File: src/rtl/corescore_receiver_uart.sv
// 8N1 UART receiver with a one-byte holding register, frame-error and overrun pulses.
// All decisions use the synchronised line; sample points are centred on each bit.
module corescore_receiver_uart #(
    parameter int clk_freq_hz = 0,
    parameter int baud_rate   = 57600
) (
    input  logic       i_clk,
    input  logic       i_rst,
    input  logic       i_uart_rx,
    output logic [7:0] o_data,
    output logic       o_valid,
    input  logic       i_ready,
    output logic       o_frame_err,
    output logic       o_overrun
);

    // A divider below 2 would leave no room for a mid-bit sample, so clamp it.
    localparam int DIV_RAW = (baud_rate > 0) ? (clk_freq_hz / baud_rate) : 0;
    localparam int DIV     = (DIV_RAW < 2) ? 2 : DIV_RAW;
    localparam int HALF    = DIV / 2;
    localparam int CW      = $clog2(DIV) + 1;

    localparam logic [CW-1:0] C_ZERO    = {CW{1'b0}};
    localparam logic [CW-1:0] C_ONE     = CW'(1);
    localparam logic [CW-1:0] C_DIV_M1  = CW'(DIV - 1);
    localparam logic [CW-1:0] C_HALF_M1 = CW'(HALF - 1);

    typedef enum logic [2:0] {
        S_IDLE      = 3'd0,
        S_START     = 3'd1,
        S_DATA      = 3'd2,
        S_STOP      = 3'd3,
        S_WAIT_IDLE = 3'd4
    } state_t;

    logic          r_sync1;
    logic          r_rxs;
    state_t        r_state;
    logic [CW-1:0] r_cnt;
    logic [2:0]    r_idx;
    logic [7:0]    r_shift;
    logic          r_done;
    logic          r_frame_err;
    logic [7:0]    r_data;
    logic          r_valid;
    logic          r_overrun;

    state_t        w_state_nxt;
    logic [CW-1:0] w_cnt_nxt;
    logic [2:0]    w_idx_nxt;
    logic [7:0]    w_shift_nxt;
    logic          w_done_nxt;
    logic          w_ferr_nxt;
    logic          w_expired;

    // Two-flop synchroniser on the asynchronous serial line, idling high.
    always_ff @(posedge i_clk or posedge i_rst) begin
        if (i_rst) begin
            r_sync1 <= 1'b1;
            r_rxs   <= 1'b1;
        end else begin
            r_sync1 <= i_uart_rx;
            r_rxs   <= r_sync1;
        end
    end

    // Receiver FSM state, bit timer, bit index and shift register.
    always_ff @(posedge i_clk or posedge i_rst) begin
        if (i_rst) begin
            r_state     <= S_IDLE;
            r_cnt       <= C_ZERO;
            r_idx       <= 3'd0;
            r_shift     <= 8'h00;
            r_done      <= 1'b0;
            r_frame_err <= 1'b0;
        end else begin
            r_state     <= w_state_nxt;
            r_cnt       <= w_cnt_nxt;
            r_idx       <= w_idx_nxt;
            r_shift     <= w_shift_nxt;
            r_done      <= w_done_nxt;
            r_frame_err <= w_ferr_nxt;
        end
    end

    assign w_expired = (r_cnt == C_ZERO);

    // Next-state logic: each timed state samples the line when its timer reaches zero.
    always_comb begin
        w_state_nxt = r_state;
        w_cnt_nxt   = r_cnt;
        w_idx_nxt   = r_idx;
        w_shift_nxt = r_shift;
        w_done_nxt  = 1'b0;
        w_ferr_nxt  = 1'b0;
        case (r_state)
            S_IDLE: begin
                if (!r_rxs) begin
                    w_state_nxt = S_START;
                    w_cnt_nxt   = C_HALF_M1;
                end else begin
                    w_cnt_nxt   = C_ZERO;
                end
            end
            S_START: begin
                if (w_expired) begin
                    if (!r_rxs) begin
                        w_state_nxt = S_DATA;
                        w_cnt_nxt   = C_DIV_M1;
                        w_idx_nxt   = 3'd0;
                    end else begin
                        w_state_nxt = S_IDLE;
                    end
                end else begin
                    w_cnt_nxt = r_cnt - C_ONE;
                end
            end
            S_DATA: begin
                if (w_expired) begin
                    w_shift_nxt = {r_rxs, r_shift[7:1]};
                    w_cnt_nxt   = C_DIV_M1;
                    if (r_idx == 3'd7) begin
                        w_state_nxt = S_STOP;
                    end else begin
                        w_idx_nxt   = r_idx + 3'd1;
                    end
                end else begin
                    w_cnt_nxt = r_cnt - C_ONE;
                end
            end
            S_STOP: begin
                if (w_expired) begin
                    if (r_rxs) begin
                        w_done_nxt  = 1'b1;
                        w_state_nxt = S_IDLE;
                    end else begin
                        w_ferr_nxt  = 1'b1;
                        w_state_nxt = S_WAIT_IDLE;
                    end
                end else begin
                    w_cnt_nxt = r_cnt - C_ONE;
                end
            end
            S_WAIT_IDLE: begin
                if (r_rxs) begin
                    w_state_nxt = S_IDLE;
                end else begin
                    w_state_nxt = S_WAIT_IDLE;
                end
            end
            default: begin
                w_state_nxt = S_IDLE;
                w_cnt_nxt   = C_ZERO;
            end
        endcase
    end

    // Holding register: a completed byte loads if the slot is free or being drained this cycle.
    always_ff @(posedge i_clk or posedge i_rst) begin
        if (i_rst) begin
            r_data    <= 8'h00;
            r_valid   <= 1'b0;
            r_overrun <= 1'b0;
        end else begin
            r_overrun <= 1'b0;
            if (r_done) begin
                if (!r_valid || i_ready) begin
                    r_data  <= r_shift;
                    r_valid <= 1'b1;
                end else begin
                    r_overrun <= 1'b1;
                end
            end else if (r_valid && i_ready) begin
                r_valid <= 1'b0;
            end else begin
                r_valid <= r_valid;
            end
        end
    end

    assign o_data      = r_data;
    assign o_valid     = r_valid;
    assign o_frame_err = r_frame_err;
    assign o_overrun   = r_overrun;

endmodule
File: config.mk
export PLATFORM = ihp-sg13g2
export DESIGN_NAME = corescore_receiver_uart
export DESIGN_NICKNAME = d
export VERILOG_FILES = /design/src/rtl/corescore_receiver_uart.sv
export SDC_FILE = /design/constraint.sdc
export NUM_CORES = 1
export LEC_CHECK = 0
export BUFFER_PORTS_ARGS = -buffer_cell sg13g2_buf_2
export CORE_MARGIN = 22
export CORE_UTILIZATION = 45
export CTS_BUF_LIST = sg13g2_buf_16
export CTS_CLUSTER_DIAMETER = 40
export DETAILED_ROUTE_END_ITERATION = 6
export GPL_TIMING_DRIVEN = 0
export PLACE_DENSITY = 0.66
export SLEW_MARGIN = 20
export SYNTH_ARGS = -nofsm -noshare
export SYNTH_HDL_FRONTEND = slang
export SYNTH_SLANG_ARGS = --single-unit
export TNS_END_PERCENT = 100
File: constraint.sdc
create_clock -name i_clk -period 2 [get_ports i_clk]
set_input_delay 0.5 -clock i_clk [delete_from_list [all_inputs] [get_ports i_clk]]
set_output_delay 0.5 -clock i_clk [all_outputs]
set_load 0.005 [all_outputs]
# Yosys cells after proc, flatten, opt, wreduce, memory -nomap -nowiden
# Cells that the tools add are included.
# word_totals
in_bits	4
wordCells	71
output_inout_bits	11
register_bits	30
# op_classes
n_eq_ne	15
muxes	29
reduce_logical	13
addsub	2
n_bitwise	1
# ops
op	n
two-way mux 3 bit	10
inequality test 2 bit, second input constant	8
one-hot mux 3 bit (5 select lines)	1
two-way mux 1 bit	11
two-way mux 2 bit	5
AND reduction 5 bit	2
one-hot mux 2 bit (4 select lines)	1
equality test 3 x 2 -> 1 bit, second input constant	2
equality test 3 bit, second input constant	2
one-hot mux 3 bit (2 select lines)	1
AND reduction 2 bit	3
nonzero test 2 bit	2
adder 3 x 1 -> 3 bit, second input constant	1
equality test 3 x 1 -> 1 bit, second input constant	1
logical NOT 3 bit	1
inequality test 3 bit, second input constant	1
AND reduction 3 bit	1
logical NOT 2 bit	1
inequality test 2 x 1 -> 1 bit, second input constant	1
subtractor 2 x 1 -> 2 bit, second input constant	1
logical AND 1 bit	1
logical NOT 1 bit	1
logical OR 1 bit	1
NOT 1 bit	1

# Logic depth before layout (Yosys ltp)
# Gate-level depths: netlist of run 1.
# depth
ltp_word	4
ltp_mapped	5

# Worst setup path after synthesis of run 1
# OpenSTA, ideal clock, no wires.
# synth_timing
kind	in2reg
start	in i_ready
end	reg r_data[0] (netlist: o_data[0])
path_buffers	0
arrival_time_ns	0.887
setup_slack_ns	0.992
required_time_ns	1.878
stages	3
setup_time_ns	0.122
cell_sequence	nand2b_1 > nand2_2 > mux2_1
# synth_between
elab_chain_len	2
# synth_lines
element	line_no	rtl
start, declared	12	input logic i_ready,
logical OR 1 bit	167	if (!r_valid || i_ready) begin
AND reduction 2 bit (no line)	n/a	
end signal, assigned	168	r_data <= r_shift;
end, declared	44	logic [7:0] r_data;
# Every way passes these cells.
# A chain may end at the register's enable or synchronous reset.

==> results by stage, run 1 <==
STA:
- The worst hold slack across all endpoints is roughly 0.20 ns.
- The relative slew slack is between 90% and 100%.
- For the final database, setup skew stands at 0.00148 ns.
- After layout, the worst setup slack is 0.731 ns.
- The count of pins over their slew limit is 0.
- The setup TNS after final layout is 0 ns.
- Setup violations remaining at the end of the flow were counted as 0.
- The slew at the pin closest to its max-slew limit is 0.249 ns.
- The final worst-path cycle share is 63.4%.
- Derived from the worst setup path, the maximum achievable clock frequency is 788 MHz.
- The routed design could run at a clock period as short as 1.27 ns.
- Setup repair after global routing left no endpoint under its margin.
- The final number of hold-violating endpoints is 0.
- The number of max-fanout violations in the final report is 0.

Logic synthesis:
- Synthesis produced a netlist whose cell count is about 110.
- The main combinational cell family by area after synthesis is simple AND/OR/NAND/NOR gates.
- The mapped cell area is 2400 µm².
- The number of nets handed over by synthesis was 110.
- The simple-gate share of the synthesized area is 13.4%.
- The proportion of synthesized area in mux cells is approximately an eighth.
- By count the netlist is led by sg13g2_dfrbpq_1, sg13g2_mux2_1, sg13g2_inv_1.
- After synthesis, the cell types taking the most area are sg13g2_dfrbpq_1, sg13g2_mux2_1, sg13g2_o21ai_1, sg13g2_nor2_1, sg13g2_inv_1.
- The most used standard cell by instance count after synthesis is sg13g2_dfrbpq_1.
- Of the total synthesized cell area, the portion taken by XOR and XNOR cells is 0%.
- The share of the Yosys chip area taken by registers is 61.3%.
- Of all cell types, the one taking the most synthesized area is sg13g2_dfrbpq_1.
- The share of synthesized area in the top cell type comes to 61.3%.
- In this run, synthesis produced a sequential element count of 30.
- The compound-cell area share of the yosys netlist is 5.53%.
- The number of synthesis warnings is 1.
- The distinct cell type count of the synthesized netlist is 28.
- The flip-flop cell with the highest count after synthesis is sg13g2_dfrbpq_1.
- Averaged over all synthesized cells, the footprint is around 23 µm².

Worst setup path:
- The worst-path maximum fanout is 8.
- The type of the setup path with the least slack is primary input to async pin.
- STA puts the critical path data required time at between 1.5 and 2 ns.
- At the worst endpoint, the arrival time is 1.25 ns.
- The type of element capturing the critical path is an async pin.
- The sort of element at the start of the critical path is a primary input.

Hold path:
- The class of the tightest hold or removal check is register to register.

Die:
- The placeable core region is 5210 µm².
- The die is 117 µm wide.
- The number of placement rows is 19.
- Pin placement for this block handled 15 I/O pins.
- Once the floorplan was initialized, standard cells occupied 46.0% of the core.
- The floorplan die height is 117 µm.
- The floorplan step defined a die boundary enclosing about 14000 µm².
- During tapcell insertion the tool placed 0 well taps.

Place:
- The count of input and output buffers is 14.
- The worst slack at placement is 0.534 ns.
- The final HPWL from detailed placement is ~2400 µm.
- The routability congestion estimate from global placement is 0.485.
- The instance count after placement with tap cells included is approximately 130.

Layout:
- The antenna diode count is 0.
- The layout overhead on the synthesized area is 25.5%.
- Cells with a size suffix above 1 make up about a quarter of the layout.
- The count of cells in the finished layout, fillers not included, comes to between 100 and 150.
- After the last flow step, the layout net total stands at 144.

Global route:
- The number of antenna violations at the first check in global routing is 0.
- Global routing finished with a remaining overflow of 0.
- Global routing consumed, on the Metal4 layer, 0% of the routing resources.
- The first global-routing pass estimated 5550 µm of wire.
- The layer flagged by global routing as most heavily used is Metal2.
- The total routing resource utilization after global routing is 3.81%.
- Entering global routing, the biggest net connects 9 pins.
- Global routing consumed, on the Metal2 layer, about a tenth of the routing resources.
- The routing usage on Metal3 is 5.47%.
- The via count of the first global-routing pass is 881.

Drt:
- The first detailed-routing pass ran for 4 iterations.
- The per-cell via count in the routed design is about 6.0.
- In this run the remaining antenna-violating nets after routing total 0.
- The total via count after detailed routing is 842.
- The routed design has 3440 µm of wire.
- Dividing the detail-routed wire length by the instance count gives 24.6 µm.
- The first routing iteration left 29 violations.
- The number of design rule violations left after detail routing is 0.

Clock tree:
- The CTS tree is built.
- TritonCTS created 9 clock buffers.
- The hold buffer count at CTS is 0.
- The number of levels the H-tree was split into is 3.
- The longest clock path from root to sink contains 2 buffers.
- The number of cells upsized or downsized after cts is 0.
- The sink count of the clock tree is 30.
- The buffer cell driving the clock tree root is sg13g2_buf_16.
- The latest clock arrival within the worst-skew pair is 0.16 ns.
- The total setup buffers inserted after CTS is 0.
- The clock-pin slew on the worst setup and hold paths is 0.02 ns.

Flow run:
- The number of violations of the max-capacitance limit is 0.

Pwr:
- For this design the ratio of total power to cell area is 825 nW/µm².
- IR analysis of the VDD net gives a maximum drop of between 2 and 2.5 mV.
- For this design the static power due to leakage is about 0.16 µW.

Status:
- The run finished with clean final reports.
-- layout make-up --
cell class / instances / area [µm²]
plain buffers: 5 / 116
clock buffers: 9 / 408
clock inverters: 2 / 10.9
fillers: 265 / 2200
inverters: 9 / 49.0
multi-input cells: 62 / 762
flip-flops and latches: 30 / 1470
repair buffers: 23 / 192
-- path summary, 6_finish.rpt --
check / start / end / slack [ns] / cells after the start
min in group asynchronous: i_rst / r_idx[1] / 0.73 / 3
worst max-delay path: i_rst / r_shift[7] / 0.73 / 5
worst max register to register: r_state[0] / r_cnt[0] / 0.92 / 5
worst min register to register: r_sync1 / r_rxs / 0.20 / 0
worst min-delay path: r_sync1 / r_rxs / 0.20 / 0
max in group i_clk: r_state[0] / r_cnt[0] / 0.92 / 5
-- worst max-delay path, stage by stage --
cell	delay (ns)
sg13g2_buf_2	0.06
sg13g2_inv_1	0.03
sg13g2_buf_1	0.16
sg13g2_buf_1	0.25
sg13g2_buf_1	0.26
-- placed cells by master (no fill, tap or decap), types with 2 or more instances in the layout --
cell type / instances
sg13g2_dfrbpq_1: 30
sg13g2_o21ai_1: 7
sg13g2_nor2_1: 7
sg13g2_buf_16: 10
sg13g2_mux2_1: 17
sg13g2_nand3_1: 3
sg13g2_buf_1: 9
sg13g2_nand3b_1: 2
sg13g2_nand2b_1: 2
sg13g2_buf_8: 2
sg13g2_inv_1: 11
sg13g2_buf_2: 15
sg13g2_nor2b_1: 2
sg13g2_a221oi_1: 2
sg13g2_nand4_1: 2
sg13g2_a21oi_1: 3
sg13g2_nand2_1: 4
-- routing by layer --
layer / vias up / wire, µm
Metal1: 462 / -
Metal2: 374 / 1980
Metal5: - / 0
Metal3: 6 / 1430
Metal4: 0 / 20
-- cells by family (layout without fill, tap and decap cells) --
group	Yosys count	after routing
AND/OR/NAND/NOR	32	32
flip-flops	30	30
multiplexers	17	17
buffers and inverters	14	48
AO/OA/AOI/OAI	13	13
-- per-stage QoR --
| step | utilization (%) | total power [µW] | area (µm²) |
|---|---|---|---|
| 6_report | 57.8 | 2480 | 3010 |
| 4_1_cts | 57.8 | 2500 | 3010 |
| 5_1_grt | 57.8 | 2570 | 3010 |
| 3_3_place_gp | 48.5 | 1590 | 2520 |
| 3_5_place_dp | 49.7 | 1610 | 2590 |
| 2_1_floorplan | - | 1480 | 2400 |
-- power breakdown --
part | total, µW | internal (µW) | switching [µW]
sequential | 1160 | 1080 | 80.8
combinational | 450 | 269 | 180
clock | 871 | 654 | 217
-- flip-flops by register name, summed over array words and instances, names as in the netlist --
| signal | cells |
|---|---|
| o_data | 8 |
| r_shift | 8 |
| r_done | 1 |
| r_sync1 | 1 |
| o_valid | 1 |
| o_frame_err | 1 |
| r_cnt | 2 |
| o_overrun | 1 |
| r_rxs | 1 |
| r_idx | 3 |
| r_state | 3 |
(Power assumes the default switching activity.)
==> run 2, diff against run 1 <==
--- a/config.mk
+++ b/config.mk
@@ -12,7 +12,7 @@
 export CTS_CLUSTER_DIAMETER = 40
 export DETAILED_ROUTE_END_ITERATION = 6
 export GPL_TIMING_DRIVEN = 0
-export PLACE_DENSITY = 0.66
+export PLACE_DENSITY = 0.68
 export SLEW_MARGIN = 20
 export SYNTH_ARGS = -nofsm -noshare
 export SYNTH_HDL_FRONTEND = slang
==> constraint.sdc (replaced) <==
create_clock -name i_clk -period 1.12 [get_ports i_clk]
set_input_delay 0.28 -clock i_clk [delete_from_list [all_inputs] [get_ports i_clk]]
set_output_delay 0.28 -clock i_clk [all_outputs]
set_load 0.005 [all_outputs]
==> results by stage, run 2 (synthesized netlist as in run 1, its figures left out) <==
Worst setup path:
- The worst setup path is captured at a register.
- The setup slack on the worst flop-to-flop path is 0.06 ns (-0.86 ns).
- The worst-path maximum fanout is 8 (unchanged).
- The biggest cell delay along the critical path was 0.25 ns (about the same).
- The most critical setup path has its startpoint at r_cnt[0].
- The data required time at the worst endpoint is 1.14 ns (-0.84 ns).
- The number of buffer and inverter instances along the worst setup path came to 2 (-3).
- The startpoint of the worst register-to-register path is r_cnt[0].
- The setup path with the least slack is of type register to register.
- Walking the worst path, the cells encountered are buf_16 > buf_1 > nor4_2 > nand4_1 > o21ai_1.
- The arrival time reported for the critical path endpoint came to 1.08 ns (-0.17 ns).
- The slowest stage cell on the critical path is sg13g2_nor4_2.
- The sort of element at the start of the critical path is a register.
- Broken down by cell family, the worst path's largest delay share belongs to simple AND/OR/NAND/NOR gates.

Place:
- The instance count after placement with tap cells included was 129 (unchanged).
- The final HPWL from detailed placement is 2450 µm (+2.1%).
- The worst slack at placement is 0.0733 ns (-0.460 ns).
- The routability congestion estimate from global placement is 0.488 (+0.68%).
- The count of input and output buffers is 14 (unchanged).

Layout:
- The count of fill cells added during filler insertion is 259 (-2.3%).
- The leading cell type in the layout, fill and taps excluded is sg13g2_dfrbpq_1.
- The layout overhead on the synthesized area is 26.6%.
- The proportion of layout cells with a drive suffix above 1 is 24.8% (+1.3 points).
- The antenna diode count is 0 (unchanged).
- The final non-filler cell total is 141 (+0.71%).
- The library cells used most frequently in the layout, excluding fill and tap cells, are sg13g2_dfrbpq_1, sg13g2_mux2_1, sg13g2_buf_2, sg13g2_inv_1, sg13g2_buf_16.
- The number of nets at the end of the flow was 145 (+0.69%).

STA:
- The worst setup skew after layout is 0.00107 ns (-0.000419 ns).
- Setup repair after global routing left no endpoint under its margin.
- The final number of hold-violating endpoints is 0 (unchanged).
- The slack of the critical path is 0.0569 ns (-0.674 ns).
- The final worst-path cycle share is 94.9%.
- The final-report setup violation count was 0 (unchanged).
- The relative slew slack came to 90.7% (+0.64 points).
- The number of max-fanout violations in the final report was 0 (unchanged).
- The slew at the pin closest to its max-slew limit came to 0.233 ns (-0.0161 ns).
- The maximum clock rate is 941 MHz.
- The count of pins over their slew limit was 0 (unchanged).
- The shortest clock period the worst path allows after layout is 1.06 ns.

Drt:
- The routed length on Metal2 is 1960 µm (-1.2%).
- The starting DRC count in detailed routing was 36 (+24%).
- The sum of Metal4 wire segment lengths after detailed routing is 28 µm (+40%).
- The count of TritonRoute iterations in the first routing pass is 4 (unchanged).
- The average routed wire per standard cell is 24.0 µm (-2.1%).
- The total via count after detailed routing is 864 (+2.6%).
- The final routed wirelength across all metal layers is 3390 µm (-1.4%).
- The number of nets with antenna violations after routing is 0 (unchanged).
- The Metal3 wire length is 1400 µm (-2.3%).
- The number of design rule violations left after detail routing is 0 (unchanged).
- The per-cell via count in the routed design came to 6.13 (+1.9%).

Global route:
- The via count of the first global-routing pass is 910 (+3.3%).
- The number of antenna violations at the first check in global routing is 0 (unchanged).
- The first-pass GRT wire length is 5540 µm (-0.27%).
- The aggregate global routing overflow is 0 (unchanged).
- The total routing resource utilization after global routing is 3.87% (+0.052 points).
- The maximum number of pins on one net before global-route repair came to 9 (unchanged).

Die:
- The number of tap cells added at floorplan is 0 (unchanged).
- The number of placement rows came to 19 (unchanged).
- The placeable core region was 5210 µm² (unchanged).
- The floorplan die area is 13700 µm² (unchanged).
- The die span in x came to 117 µm (unchanged).
- The boundary pin count is 15 (unchanged).
- The initial core utilization came to 46.0% (unchanged).
- The floorplan die height came to 117 µm (unchanged).

Clock tree:
- Clock tree synthesis selected as its root buffer the cell sg13g2_buf_16.
- The number of clock buffers inserted by TritonCTS is 9 (unchanged).
- The sink count of the clock tree is 30 (unchanged).
- The hold buffer count at CTS was 0 (unchanged).
- The maximum clock insertion buffer count is 2 (unchanged).
- The number of levels the H-tree was split into is 3 (unchanged).
- The clock-pin slew on the worst setup and hold paths is 0.02 ns (about the same).
- The latest clock arrival within the worst-skew pair is 0.16 ns (about the same).
- The CTS tree is built.

Pwr:
- The standby leakage power was 0.162 µW (-0.47%).
- The power per standard cell area is 1460 nW/µm² (+77%).
- The largest voltage drop on the vdd net came to 5.05 mV (+110%).

Flow run:
- The number of violations of the max-capacitance limit came to 0 (unchanged).

Status:
- The run finished with clean final reports.

Hold path:
- The class of the tightest hold or removal check is register to register.
- The startpoint of the lowest-slack hold path is r_sync1.
==> run 2: per-stage QoR <==
stage / power (µW) / setup TNS, ns / hold slack, ns / util, % / cell area (µm²)
detailed placement: 2880 / 0 / 0.189 / 49.7 / 2590
CTS: 4450 / 0 / 0.194 / 57.8 / 3010
finish: 4430 / 0 / 0.193 / 58.3 / 3030
floorplan: 2650 / 0 / 0.184 / - / 2400
global route: 4600 / 0 / 0.201 / 58.3 / 3030
global placement: 2840 / -4.42 / 0.186 / 48.5 / 2520
==> run 2: power by group <==
| part | switching, µW | total, µW | internal, µW |
|---|---|---|---|
| Sequential | 143 | 2070 | 1930 |
| Combinational | 322 | 813 | 491 |
| Clock | 380 | 1550 | 1170 |
==> run 2: layout make-up <==
cell class                      instances  area [µm²]  share of cell area [%]
Sequential cell                        30        1470                    48.4
Multi-Input combinational cell         62         773                    25.5
Inverter                                9        49.0                    1.61
Timing Repair Buffer                   24         207                    6.82
Clock inverter                          2        10.9                   0.359
Buffer                                  5         116                    3.83
Clock buffer                            9         408                    13.5
==> run 2: final timing paths <==
| check | depth (start not counted) | endpoint |
|---|---|---|
| worst max-delay path | 5 | r_idx[2] |
| worst min-delay path | 0 | r_rxs |
| worst max register to register | 5 | r_idx[2] |
| worst min register to register | 0 | r_rxs |
| max in group asynchronous | 4 | o_data[1] |
| min in group asynchronous | 3 | r_shift[1] |
==> run 2: worst register-to-register path: cells and delay by family, from the launching register on <==
kind            cells  stage delay [ns]
simple gates        2             0.41
flops               1             0.19
buf+inv             2             0.22
compound gates      1             0.11
==> run 2: what timing repair did <==
action	4_1_cts	5_1_grt
resized for setup	0	1
setup endpoints to repair	0	1
setup buffers	0	1
==> run 2: per-layer routing <==
layer   GRT usage (%)  part of all wire (%)
Metal2           10.3                    58
Metal3           5.76                    41
Metal4              0                  0.83
Metal5              0                     0
